**src/rtl/usb_msg_responder.sv**
```systemverilog
// Command-triggered message transmitter between usb_uart byte pipes and user logic.
// A received trigger byte selects a stored message that is streamed back out, one byte per handshake.
module usb_msg_responder #(
   parameter int         MSG_COUNT   = 4,
   parameter int         MSG_MAX_LEN = 16,
   parameter logic [7:0] TRIG_BASE   = 8'h61,
   localparam int        MSG_W       = (MSG_COUNT > 1) ? $clog2(MSG_COUNT) : 1,
   localparam int        ADDR_W      = $clog2(MSG_MAX_LEN)
) (
   input  logic              clk_48mhz,
   input  logic              reset,
   input  logic [7:0]        uart_out_data,
   input  logic              uart_out_valid,
   output logic              uart_out_ready,
   output logic [7:0]        uart_in_data,
   output logic              uart_in_valid,
   input  logic              uart_in_ready,
   input  logic              cfg_wr_en,
   input  logic              cfg_len_wr_en,
   input  logic [MSG_W-1:0]  cfg_wr_msg,
   input  logic [ADDR_W-1:0] cfg_wr_addr,
   input  logic [7:0]        cfg_wr_data,
   input  logic [ADDR_W:0]   cfg_len_data,
   output logic              busy,
   output logic [MSG_W-1:0]  active_msg,
   output logic [7:0]        drop_count
);

   typedef enum logic [0:0] {ST_IDLE, ST_SEND} state_t;

   localparam logic [ADDR_W:0] MAX_LEN = (ADDR_W + 1)'(MSG_MAX_LEN);

   logic [7:0]        mem [MSG_COUNT][MSG_MAX_LEN];
   logic [ADDR_W:0]   len_q [MSG_COUNT];

   state_t            state_q, state_d;
   logic [MSG_W-1:0]  cur_q, cur_d;
   logic [ADDR_W-1:0] idx_q, idx_d;
   logic [ADDR_W:0]   cur_len_q, cur_len_d;
   logic              pend_q, pend_d;
   logic [MSG_W-1:0]  pend_msg_q, pend_msg_d;
   logic [7:0]        drop_q, drop_d;
   logic [7:0]        data_q, data_d;
   logic              ready_q;

   logic [7:0]        trig_off;
   logic              trig_hit;
   logic [MSG_W-1:0]  trig_msg;
   logic              hs;
   logic              last;
   logic              launch;
   logic [MSG_W-1:0]  launch_msg;

   // Byte storage is deliberately left without reset.
   always_ff @(posedge clk_48mhz) begin
      if (cfg_wr_en && state_q == ST_IDLE && int'(cfg_wr_msg) < MSG_COUNT) begin
         mem[cfg_wr_msg][cfg_wr_addr] <= cfg_wr_data;
      end
   end

   always_ff @(posedge clk_48mhz) begin
      if (reset) begin
         for (int k = 0; k < MSG_COUNT; k++) begin
            len_q[k] <= '0;
         end
      end else if (cfg_len_wr_en && state_q == ST_IDLE && int'(cfg_wr_msg) < MSG_COUNT) begin
         len_q[cfg_wr_msg] <= (cfg_len_data > MAX_LEN) ? MAX_LEN : cfg_len_data;
      end
   end

   // A trigger only counts for a slot that currently has a non-zero length.
   always_comb begin
      trig_off = uart_out_data - TRIG_BASE;
      trig_hit = 1'b0;
      trig_msg = '0;
      for (int k = 0; k < MSG_COUNT; k++) begin
         if (uart_out_valid && ready_q && trig_off == 8'(k) && len_q[k] != '0) begin
            trig_hit = 1'b1;
            trig_msg = MSG_W'(k);
         end
      end
   end

   always_comb begin
      state_d    = state_q;
      cur_d      = cur_q;
      idx_d      = idx_q;
      cur_len_d  = cur_len_q;
      pend_d     = pend_q;
      pend_msg_d = pend_msg_q;
      drop_d     = drop_q;
      data_d     = data_q;
      launch     = 1'b0;
      launch_msg = trig_msg;
      hs         = (state_q == ST_SEND) && uart_in_ready;
      last       = hs && (({1'b0, idx_q} + 1'b1) == cur_len_q);

      case (state_q)
         ST_IDLE: begin
            if (trig_hit) begin
               launch = 1'b1;
            end
         end
         ST_SEND: begin
            if (last) begin
               // The pending slot goes first; a same-cycle trigger takes its place.
               if (pend_q) begin
                  launch     = 1'b1;
                  launch_msg = pend_msg_q;
                  pend_d     = trig_hit;
                  pend_msg_d = trig_msg;
               end else if (trig_hit) begin
                  launch = 1'b1;
               end else begin
                  state_d = ST_IDLE;
               end
            end else begin
               if (hs) begin
                  idx_d  = idx_q + 1'b1;
                  data_d = mem[cur_q][idx_q + 1'b1];
               end
               if (trig_hit) begin
                  if (!pend_q) begin
                     pend_d     = 1'b1;
                     pend_msg_d = trig_msg;
                  end else if (drop_q != 8'hFF) begin
                     drop_d = drop_q + 1'b1;
                  end
               end
            end
         end
         default: state_d = ST_IDLE;
      endcase

      if (launch) begin
         state_d   = ST_SEND;
         cur_d     = launch_msg;
         idx_d     = '0;
         cur_len_d = len_q[launch_msg];
         data_d    = mem[launch_msg][0];
      end
   end

   always_ff @(posedge clk_48mhz) begin
      if (reset) begin
         state_q    <= ST_IDLE;
         cur_q      <= '0;
         idx_q      <= '0;
         cur_len_q  <= '0;
         pend_q     <= 1'b0;
         pend_msg_q <= '0;
         drop_q     <= '0;
         data_q     <= '0;
         ready_q    <= 1'b0;
      end else begin
         state_q    <= state_d;
         cur_q      <= cur_d;
         idx_q      <= idx_d;
         cur_len_q  <= cur_len_d;
         pend_q     <= pend_d;
         pend_msg_q <= pend_msg_d;
         drop_q     <= drop_d;
         data_q     <= data_d;
         ready_q    <= 1'b1;
      end
   end

   assign uart_out_ready = ready_q;
   assign uart_in_valid  = (state_q == ST_SEND);
   assign uart_in_data   = data_q;
   assign busy           = (state_q == ST_SEND);
   assign active_msg     = cur_q;
   assign drop_count     = drop_q;

endmodule

```
**config.mk**
```make
export PLATFORM = ihp-sg13g2
export DESIGN_NAME = usb_msg_responder
export DESIGN_NICKNAME = d
export VERILOG_FILES = /design/src/rtl/usb_msg_responder.sv
export SDC_FILE = /design/constraint.sdc
export NUM_CORES = 1
export LEC_CHECK = 0
export ABC_AREA = 1
export BUFFER_PORTS_ARGS = -buffer_cell sg13g2_buf_2
export CORE_AREA = 20 20 310 313
export CTS_CLUSTER_SIZE = 5
export DETAILED_ROUTE_END_ITERATION = 6
export DIE_AREA = 0 0 330 333
export PLACE_DENSITY = 0.9
export SLEW_MARGIN = 25
export SYNTH_ARGS = -nofsm -noshare
export SYNTH_HDL_FRONTEND = slang
export SYNTH_SLANG_ARGS = --single-unit
```
**constraint.sdc**
```tcl
create_clock -name clk_48mhz -period 1.9 [get_ports clk_48mhz]
set_input_delay 0.19 -clock clk_48mhz [delete_from_list [all_inputs] [get_ports clk_48mhz]]
set_output_delay 0.19 -clock clk_48mhz [all_outputs]
set_load 0.1 [all_outputs]
```
==> results of run 1 <==
## path summary, 6_finish.rpt
path	from	endpoint	slack, ps	depth (start not counted)
worst min register to register	mem[1][82]$_DFFE_PP_	mem[1][82]$_DFFE_PP_	280	2
worst max-delay path	idx_q[0]$_SDFFE_PP0P_	uart_in_data[7]$_SDFFE_PP0P_	-270	17
worst min-delay path	cfg_len_data[1]	len_q[2][1]$_SDFFCE_PN0P_	90	4
worst max register to register	idx_q[0]$_SDFFE_PP0P_	uart_in_data[7]$_SDFFE_PP0P_	-270	17
## layout by cell type (no fill, tap or decap), types with 13 or more instances in the layout
cell,count
o21ai_1,719
nand2_1,703
tiehi,566
dfrbpq_1,561
buf_1,341
a21oi_1,238
nand3_1,213
inv_1,183
buf_16,178
nand2b_1,171
buf_2,163
nor2_1,56
buf_4,38
nand2_2,33
buf_8,28
nor2b_1,25
nor2_2,21
a21o_1,19
nor3_1,15
a21oi_2,14
nor2b_2,13
## logic make-up (layout without fill, tap and decap cells)
group,count (synthesis),after routing
AND/OR/NAND/NOR,1280,1280
flip-flops,566,566
buffers and inverters,531,948
XOR/XNOR,7,7
AO/OA/AOI/OAI,1002,1002
other,1,566
## synth_stat cells (9+ instances only)
cell | instances | share of area, %
a21o_1 | 19 | 0.47
a21oi_1 | 252 | 4.4
and2_1 | 9 | 0.16
nand2b_1 | 171 | 3.0
buf_8 | 11 | 0.50
dfrbpq_1 | 566 | 54
nand3_1 | 213 | 3.8
buf_1 | 222 | 3.1
nand2_2 | 14 | 0.30
nand2_1 | 722 | 10
inv_1 | 189 | 2.0
nor3_1 | 18 | 0.32
buf_2 | 84 | 1.5
nor2b_1 | 30 | 0.53
nor2_1 | 64 | 0.90
buf_4 | 16 | 0.45
o21ai_1 | 719 | 13
nor2_2 | 13 | 0.28
## power breakdown
group          switching (mW)  internal, mW
clock                    5.49          13.6
sequential              0.656          18.0
combinational            1.54         0.748
## final cells by class
class,instances,area [um2]
Clock buffer,178,8050
Tie cell,566,4110
Clock inverter,1,5.44
Multi-Input combinational cell,2289,19800
Inverter,195,1110
Timing Repair Buffer,574,5250
Sequential cell,566,27700
Fill cell,2528,17000
## flip-flops by register name, indices dropped and copies added, names as in the netlist, named ones only
name,count
active_msg,2
busy,1
cur_len_q,5
drop_count,8
idx_q,4
len_q,20
mem,512
pend_msg_q,2
pend_q,1
uart_in_data,8
uart_out_ready,1
## worst register-to-register path, delay by kind of cell (launching register included)
| kind | cells | stage delay [ps] |
|---|---|---|
| DFF | 1 | 210 |
| buffers and inverters | 4 | 420 |
| and+or+nand+nor | 13 | 1420 |
## per-stage QoR
step / cell area [um2] / setup WS (ps)
after CTS: 65400 / -5.19
after detailed placement: 57000 / -107
final: 66100 / -270
after global routing: 66100 / -252
after global placement: 57000 / -99.1
after floorplan: 55500 / 51.6
## timing repair
action,4_1_cts,5_1_grt
hold buffers,4,0
setup buffers,7,23
pin swaps,9,40
hold endpoints to repair,6,0
gates resized for setup,57,131
setup endpoints to repair,21,149
## routing by layer
layer,vias up,routed length [um],GRT usage (%)
Metal5,-,3210,0.298
Metal4,534,39500,6.30
Metal3,4485,62100,24.5
Metal2,15000,70100,43.8
Metal1,13000,-,-
==> summary.md, run 1 <==
| Metric | Value |
|---|---|
| Outcome | finished with violations |
| Failing checks | DRC, fanout limit, setup timing |
| WP data arrival | about 2500 ps |
| Routed WL | 175 mm |
| Crit path buf inv count | 4 |
| WS Path Type | register to register |
| Tapcell count | 0 |
| Startpoint types | register |
| Pwr dens | roughly 610 mW/mm2 |
| CTS Buf Count | between 150 and 200 |
| Max_cap viols | 0 |
| RSZ-0062 raised after global routing | yes |
| Gp weighted congestion | between 0.5 and 0.6 |
| Cell Chain, Critical Path | nand3_1, buf_1, nand2_2, nand3_1, nand2_2, nor2b_2, nand2_2, inv_4, nand3_1, nand2_2, buf_8, buf_16, nand2b_1, nand3_1, nand2_1, nor2b_2, nor2_2 |
| Top Ports | 54 |
| Post-DP HPWL | 86.5 mm |
| Grt total ovfl | 0 |
| Family with the most delay on the worst path | simple AND/OR/NAND/NOR gates |
| Drt wl/cell | between 40 and 50 um |
| Slew headroom | 75.7% |
| Die Height | 333 um |
| Initial antenna violation count | 0 |
| Leakage | about 1700 nW |
| Endpoints failing hold | 0 |
| Antenna cells | 0 |
| GRT Total Usage | a little under a fifth |
| Layout area overhead | 28.5% |
| Sum of negative setup slack | -4630 ps |
| Multiplexer share of the synthesized area | 0% |
| Yosys reg bits | approximately 570 |
| Seq/Total Area, Yosys | 53.9% |
| Synth cell types | 33 |
| Final setup viols | 37 |
| Clock Path Buffers | 4 |
| # port buffers | 53 |
| Worst endpoint required time | roughly 2200 ps |
| Share of layout cells above drive strength 1 | between 10% and 20% |
| XOR/XNOR share of the synthesized area | 0.198% |
| Worst-Skew Late Latency | ~430 ps |
| Final Total Pwr | about 40 mW |
| Final Hold Slack | 93.7 ps |
| ANT nets after route | 0 |
| Root Driver | buf_16 |
| Vias in the first global route | slightly below 30000 |
| Main synth FF type | dfrbpq_1 |
| CP max stage cell | dfrbpq_2 |
| Worst slew pin tran | between 600 and 700 ps |
| Vias/cell | 7.57 |
| Die width | 330 um |
| Pre-antenna DRT Iters | 7 |
| Syn Area/Cell | 15.2 um2 |
| Sink Count | approximately 570 |
| Initial core utilization | between 60% and 70% |
| Final period util | 114% |
| Row count | 76 |
| Pin count of the biggest net entering global routing | 17 |
| Simple-Gate Fraction of Synth Area | between 20 and 25% |
| Die ar. | around 0.11 mm2 |
| Core footprint | just over 0.08 mm2 |
| Fmax | around 460 MHz |
| TritonCTS clock tree | done |
| Non-Filler Instances | 4369 |
| Fin crit period | about 2200 ps |
| Fin. max-slew vios | 0 |
| DRC viols | 16 |
| Synth Instances | roughly 3400 |
| Finished Core Util | roughly 79% |
| First-pass GRT wire length | between 200 and 250 mm |
| Clock-pin slew on the worst setup and hold paths | approximately 30 ps |
| Synth Warn # | 1 |
| CP Max Fanout | 8 |
| Post-synthesis compound-gate area fraction | between 10% and 20% |
| Netlist Area Pre-Place | 0.0514 mm2 |
| HP Class | primary input to register |
| Largest family of logic cells by synthesized area | simple AND/OR/NAND/NOR gates |
| Worst setup margin | -270 ps |
| Routed via count | ~33000 |
| CP max stage delay | ~210 ps |
| Number of H-tree levels | 5 |
| DP Cell Count | 4156 |
| Worst VDD drop | about 16 mV |
| Crit end category | register |
| Final #Nets | 4388 |
| Max-fanout violation count | 1 |
| Clk_skew | about 27 ps |
| Number of DRC markers after the initial detailed-route iteration | ~5400 |
Power figures use the tool's default switching activity.
==> inputs of run 2 (changes only) <==
- MAX_ROUTING_LAYER: default -> Metal4
==> run 2 against run 1 <==
Net effect: the run still ends with DRC, fanout limit, setup timing unresolved; final area increased by 0.11%; power increased by 0.16%; highest routed layer is now Metal4; first-iteration DRC count decreased by 4.4%; sequential share of layout area about the same; critical path type unchanged; routed wire length increased by 1.6%; die area unchanged; final cell count about the same; clock power about the same; clock-buffer cell count unchanged; combinational power increased by 2%; register-to-register slack got worse by 60 ps.
==> summary.md, run 2 (synthesized netlist as in run 1, its figures left out) <==
| Metric | Value |
|---|---|
| Drt wl/cell | 40.6 um (+1.5%) |
| Clk_skew | 51.8 ps (+24.6 ps) |
| Initial core utilization | 61.9% (unchanged) |
| Vias in the first global route | 29200 (+0.48%) |
| Top Ports | 54 (unchanged) |
| Row count | 76 (unchanged) |
| Layout area overhead | 28.6% |
| Max_cap viols | 0 (unchanged) |
| WP data arrival | 2510 ps (+40 ps) |
| ANT nets after route | 0 (unchanged) |
| Number of H-tree levels | 5 (unchanged) |
| Worst setup margin | -333 ps (-63.6 ps) |
| Final setup viols | 25 (-32%) |
| Slew headroom | 76.3% (+0.61 points) |
| Setup WS pre-CTS | -107 ps (unchanged) |
| Biggest register | mem |
| Commonest cells after routing, fill and taps aside | o21ai_1, nand2_1, tiehi |
| # port buffers | 53 (unchanged) |
| Fin crit period | 2230 ps (+63.6 ps) |
| Final Hold Slack | 106 ps (+12.1 ps) |
| Biggest regs | mem: 512 flops, len_q: 20 flops |
| RSZ-0062 raised after global routing | yes |
| Pwr dens | 605 mW/mm2 (about the same) |
| Clock Path Buffers | 4 (unchanged) |
| Antenna cells | 0 (unchanged) |
| Initial antenna violation count | 0 (unchanged) |
| Fmax | 448 MHz (-2.8%) |
| Fill cells | 2531 (+0.12%) |
| Worst slew pin tran | 595 ps (-15.2 ps) |
| DRC viols | 55 (+39) |
| Final period util | 118% (+3.3 points) |
| Core footprint | 0.0832 mm2 (unchanged) |
| Finished Core Util | 79.6% (+0.085 points) |
| Tapcell count | 0 (unchanged) |
| Startpoint types | register |
| Root Driver | buf_16 |
| WS Path Type | register to register |
| Max-fanout violation count | 1 (unchanged) |
| First-pass GRT wire length | 230 mm (+0.78%) |
| TritonCTS clock tree | done |
| Worst VDD drop | 11.6 mV (-26%) |
| Commonest non-fill, non-tap cell in the layout | o21ai_1 |
| Vias/cell | 7.62 (+0.74%) |
| Gp weighted congestion | 0.647 (+25%) |
| Die Height | 333 um (unchanged) |
| CP Max Fanout | 6 (-2) |
| CTS Buf Count | 163 (unchanged) |
| Leakage | 1740 nW (about the same) |
| Die width | 330 um (unchanged) |
| Fin. max-slew vios | 0 (unchanged) |
| Worst-Skew Late Latency | 440 ps (about the same) |
| Share of layout cells above drive strength 1 | 11.8% (+0.086 points) |
| HP Class | primary input to register |
| GRT Total Usage | 25.0% (+6.9 points) |
| Sink Count | 566 (unchanged) |
| Routed via count | 33300 (+0.79%) |
| Crit end category | register |
| Pin count of the biggest net entering global routing | 17 (unchanged) |
| Grt total ovfl | 0 (unchanged) |
| Endpoints failing hold | 0 (unchanged) |
| Number of DRC markers after the initial detailed-route iteration | 5195 (-4.4%) |
| Outcome | finished with violations |
| Failing checks | DRC, fanout limit, setup timing |
| Pre-antenna DRT Iters | 7 (unchanged) |
| Post-DP HPWL | 86.5 mm (unchanged) |
| Die ar. | 0.110 mm2 (unchanged) |
| Routed WL | 178 mm (+1.6%) |
| Clock-pin slew on the worst setup and hold paths | 20 ps (about the same) |
| Largest register FFs | 512 (unchanged) |
| Final #Nets | 4390 (+0.046%) |
| Worst endpoint required time | 2180 ps (-20 ps) |
-- run 2: path summary, 6_finish.rpt --
check                   startpoint                           end  slack (ps)  cells after the start
min                cfg_len_data[1]         len_q[3][1]$_DFFE_PP_         110                      4
min reg2reg   mem[1][82]$_DFFE_PP_          mem[1][82]$_DFFE_PP_         280                      2
max reg2reg  idx_q[0]$_SDFFE_PP0P_  uart_in_data[1]$_SDFFE_PP0P_        -330                     16
max          idx_q[0]$_SDFFE_PP0P_  uart_in_data[1]$_SDFFE_PP0P_        -330                     16
-- run 2: final cells by class --
class,count,area (um2),area share [%]
Clock buffer,178,8050,12.2
Clock inverter,1,5.44,0.00823
Inverter,195,1120,1.70
Multi-Input combinational cell,2289,19900,30.0
Sequential cell,566,27700,41.9
Tie cell,566,4110,6.21
Timing Repair Buffer,576,5280,7.98
-- run 2: stage by stage --
step	instances	TNS [ps]	total power, mW	area, um2
CTS	4346	-5.19	39.2	65400
floorplan	3952	0	19.7	55500
finish	4371	-4080	40.1	66200
global placement	4156	-429	20.2	57000
global route	4371	-4520	40.6	66200
detailed placement	4156	-508	20.4	57000
-- run 2: timing repair --
item                                    4_1_cts  5_1_grt
resized for setup                            57      143
endpoints found under the setup margin       21      144
cloned                                        0        0
setup buffers                                 7       25
hold endpoints to repair                      6        0
hold buffers                                  4        0
pin swaps                                     9       56
-- run 2: critical path, stage by stage, from the launching register on --
cell,delay (ps)
dfrbpq_2,240
nand3_1,130
buf_1,150
nand2_2,80
nand3_1,160
nand2_2,80
nor2b_2,70
nand2_2,70
inv_4,30
buf_2,80
nor2_1,150
buf_2,190
nand3_1,300
nand2_1,140
nand2_1,90
nor2b_2,70
nor2_2,30
-- run 2: metal layers --
metal / GRT usage [%] / up-vias / wire length (um) / share of wire [%]
Metal1: - / 13000 / - / -
Metal3: 24.9 / 5183 / 67500 / 38
Metal4: 6.15 / 0 / 40200 / 23
Metal5: - / - / 0 / 0
Metal2: 44.1 / 15100 / 69900 / 39
-- run 2: power by group --
part | switching, mW | internal (mW)
registers | 0.675 | 18.0
clock network | 5.49 | 13.6
logic | 1.58 | 0.750
==> inputs of run 3 (changes only) <==
- PLACE_DENSITY: 0.9 -> 0.79
==> run 3 against run 2 <==
Net effect: the flow finishes with violations (fanout limit); fmax increased by 23%; die area unchanged; power decreased by 2.9%; clock power decreased by 3%; setup slack improved by 420 ps; sequential power about the same; non-clock buffer count decreased by 31; clock skew decreased by 39 ps; first-iteration DRC count decreased by 65%; clock-buffer cell count unchanged; via count decreased by 21%; sequential cell count unchanged; critical endpoint is now uart_in_data[3]$_SDFFE_PP0P_; largest power group is now registers; highest routed layer unchanged.
==> summary.md, run 3 (synthesized netlist as in run 1, its figures left out) <==
| Metric | Value |
|---|---|
| Routed WL | 120 mm (-33%) |
| GRT Max-Usage Layer | Metal2 |
| Metal2 Track Usage GR | 33.8% (-10 points) |
| WS Path Type | register to register |
| Cell Chain, Critical Path | inv_2, buf_8, buf_1, buf_4, a21oi_1, o21ai_1, a21o_1, nand3_1, nand3_1, nand2_2, a21oi_1, nand2_1, nor2b_2, nor2_2 |
| Gp weighted congestion | 0.626 (-3.1%) |
| Tapcell count | 0 (unchanged) |
| Comb pwr share | 4.9% (-0.9 points) |
| Critical R2R Capture | uart_in_data[3]$_SDFFE_PP0P_ |
| Finished Core Util | 78.6% (-0.97 points) |
| Number of DRC markers after the initial detailed-route iteration | 1841 (-65%) |
| Area after DPL | 0.0570 mm2 (about the same) |
| Commonest non-fill, non-tap cell in the layout | o21ai_1 |
| Max_cap viols | 0 (unchanged) |
| Final period util | 95.6% (-22 points) |
| Top Ports | 54 (unchanged) |
| TritonCTS clock tree | done |
| Endpoints failing hold | 0 (unchanged) |
| Fmax | 551 MHz (+23%) |
| ANT nets after route | 0 (unchanged) |
| Initial antenna violation count | 0 (unchanged) |
| Cells on worst reg2reg path | 14 (-2) |
| Drt wl/cell | 27.6 um (-32%) |
| NetSw | 6.60 mW (-15%) |
| Core footprint | 0.0832 mm2 (unchanged) |
| Family with the most delay on the worst path | simple AND/OR/NAND/NOR gates |
| CP max stage cell | dfrbpq_2 |
| Routed via count | 26200 (-21%) |
| Multi-input logic area | 0.0197 mm2 (-0.93%) |
| Die width | 330 um (unchanged) |
| DR WL Metal3 | 53.3 mm (-21%) |
| Final setup viols | 0 (-100%) |
| Worst endpoint required time | 2170 ps (about the same) |
| Grt total ovfl | 0 (unchanged) |
| Clk pwr share | 47.5% (about the same) |
| Failing checks | fanout limit |
| # port buffers | 53 (unchanged) |
| Post-DP HPWL | 85.3 mm (-1.3%) |
| Layout area overhead | 27.1% |
| Fill cells | 3208 (+27%) |
| Routed Metal4 length | 8.52 mm (-79%) |
| GR Util Metal4 | 0.555% (-5.6 points) |
| Sequential Power Share | 47.6% (+1.0 points) |
| WP data arrival | 2090 ps (-420 ps) |
| Biggest regs | mem: 512 flops, len_q: 20 flops |
| Leakage | 1640 nW (-5.6%) |
| Worst-Skew Late Latency | 400 ps (-40 ps) |
| Max-fanout violation count | 1 (unchanged) |
| Startpoint types | register |
| Pin count of the biggest net entering global routing | 17 (unchanged) |
| Clock Path Buffers | 4 (unchanged) |
| CP Max Fanout | 8 (+2) |
| Slew headroom | 77.0% (+0.68 points) |
| Share of layout cells above drive strength 1 | 10.1% (-1.7 points) |
| Commonest cells after routing, fill and taps aside | o21ai_1, nand2_1, tiehi |
| Outcome | finished with violations |
| DRC viols | 0 (-100%) |
| Antenna cells | 0 (unchanged) |
| Row count | 76 (unchanged) |
| Clk_skew | 12.6 ps (-39.2 ps) |
| Pwr dens | 595 mW/mm2 (-1.7%) |
| Worst slew pin tran | 578 ps (-17.0 ps) |
| Worst setup margin | 84.0 ps (+417 ps) |
| Wl on Metal2 | 57.9 mm (-17%) |
| Hold Path Stages | 4 (unchanged) |
| Vias in the first global route | 25500 (-13%) |
| Die ar. | 0.110 mm2 (unchanged) |
| Largest register FFs | 512 (unchanged) |
| HP Class | primary input to register |
| Die Height | 333 um (unchanged) |
| Fin area | 0.0654 mm2 (-1.2%) |
| Crit path buf inv count | 4 (unchanged) |
| WHS Endpoint | len_q[2][3]$_SDFFCE_PN0P_ |
| Final #Nets | 4359 (-0.71%) |
| Reg-to-reg slack, setup | 80 ps (+420 ps) |
| Number of H-tree levels | 5 (unchanged) |
| Min-delay src | cfg_len_data[3] |
| First-pass GRT wire length | 180 mm (-22%) |
| Initial core utilization | 61.9% (unchanged) |
| Root Driver | buf_16 |
| CTS Buf Count | 163 (unchanged) |
| Crit end category | register |
| Sink Count | 566 (unchanged) |
| FF+latch area | 0.0277 mm2 (about the same) |
| Biggest register | mem |
| GRT Total Usage | 19.3% (-5.8 points) |
| Worst VDD drop | 25.3 mV (+120%) |
| GRT Metal3 Usage | 22.6% (-2.3 points) |
| Vias/cell | 6.03 (-21%) |
| Switching Share | 17.0% (-2.4 points) |
| Pre-antenna DRT Iters | 5 (-2) |
| Int Pwr | 32.3 mW (about the same) |
| Fin crit period | 1820 ps (-417 ps) |
| Clock-pin slew on the worst setup and hold paths | 20 ps (about the same) |
| Final Total Pwr | 38.9 mW (-2.9%) |
| Fin. max-slew vios | 0 (unchanged) |
| CP max stage delay | 230 ps (-70 ps) |
| Setup WS pre-CTS | -150 ps (-43.0 ps) |
-- run 3: changes by cell type in the layout (fill, tap and decap cells not counted), moves of 9 or more --
cell,change
a21oi_2,-13
buf_4,-9
nand2_1,+15
a21oi_1,+13
nand2_2,-15
buf_8,-17
-- run 3: per-stage QoR --
step,setup TNS [ps],hold slack (ps),std cells
2_1_floorplan,0,266,3952
3_3_place_gp,-443,274,4153
3_5_place_dp,-562,279,4153
4_1_cts,0,7.69,4335
5_1_grt,-26.3,0.365,4340
6_report,0,61.9,4340
-- run 3: how the worst max path moves through the flow --
stage | from | endpoint | slack [ps] | cells past startpoint
floorplan | busy$_SDFF_PP0_ | cur_len_q[0]$_SDFFE_PP0P_ | 50 | 17
global placement | idx_q[0]$_SDFFE_PP0P_ | uart_in_data[0]$_SDFFE_PP0P_ | -110 | 16
detailed placement | register | uart_in_data[4]$_SDFFE_PP0P_ | -150 | 15
CTS | idx_q[0]$_SDFFE_PP0P_ | uart_in_data[3]$_SDFFE_PP0P_ | 0.3 | 13
global route | register | uart_in_data[3]$_SDFFE_PP0P_ | -10 | 14
finish | register | uart_in_data[3]$_SDFFE_PP0P_ | 80 | 14
-- run 3: timing repair --
action                     in CTS  in global routing
cloned                          0                  0
pin swaps                       0                 14
hold endpoints to repair        3                  0
setup endpoints to repair       8                 17
hold buffers                    3                  0
setup buffers                   0                  5
gates resized for setup        10                 55
-- run 3: routing by layer --
| layer | share of wire, % | up-vias |
|---|---|---|
| Metal2 | 48 | 12100 |
| Metal1 | - | 12900 |
| Metal3 | 45 | 1152 |
| Metal5 | 0 | - |
| Metal4 | 7.1 | 0 |
-- run 3: cell type report --
type	instances	area share, %
multi-input combinational	2289	30.1
timing repair buffer	545	7.18
tie	566	6.28
clock buffer	178	12.3
inverter	195	1.68
clock inverter	1	0.00833
sequential	566	42.4
-- run 3: worst reg2reg max path, stage by stage, from the launching register on --
cell,delay [ps]
dfrbpq_2,230
inv_2,70
buf_8,100
buf_1,150
buf_4,160
a21oi_1,80
o21ai_1,90
a21o_1,170
nand3_1,150
nand3_1,150
nand2_2,90
a21oi_1,100
nand2_1,70
nor2b_2,60
nor2_2,30
-- run 3: power by group through the flow --
stage | clock network (mW) | registers, mW | logic, mW
floorplan | 0 | 18.4 | 1.31
global placement | 0 | 18.6 | 1.72
detailed placement | 0 | 18.6 | 1.78
CTS | 18.4 | 18.5 | 1.85
global route | 19.0 | 18.6 | 2.14
finish | 18.5 | 18.5 | 1.91
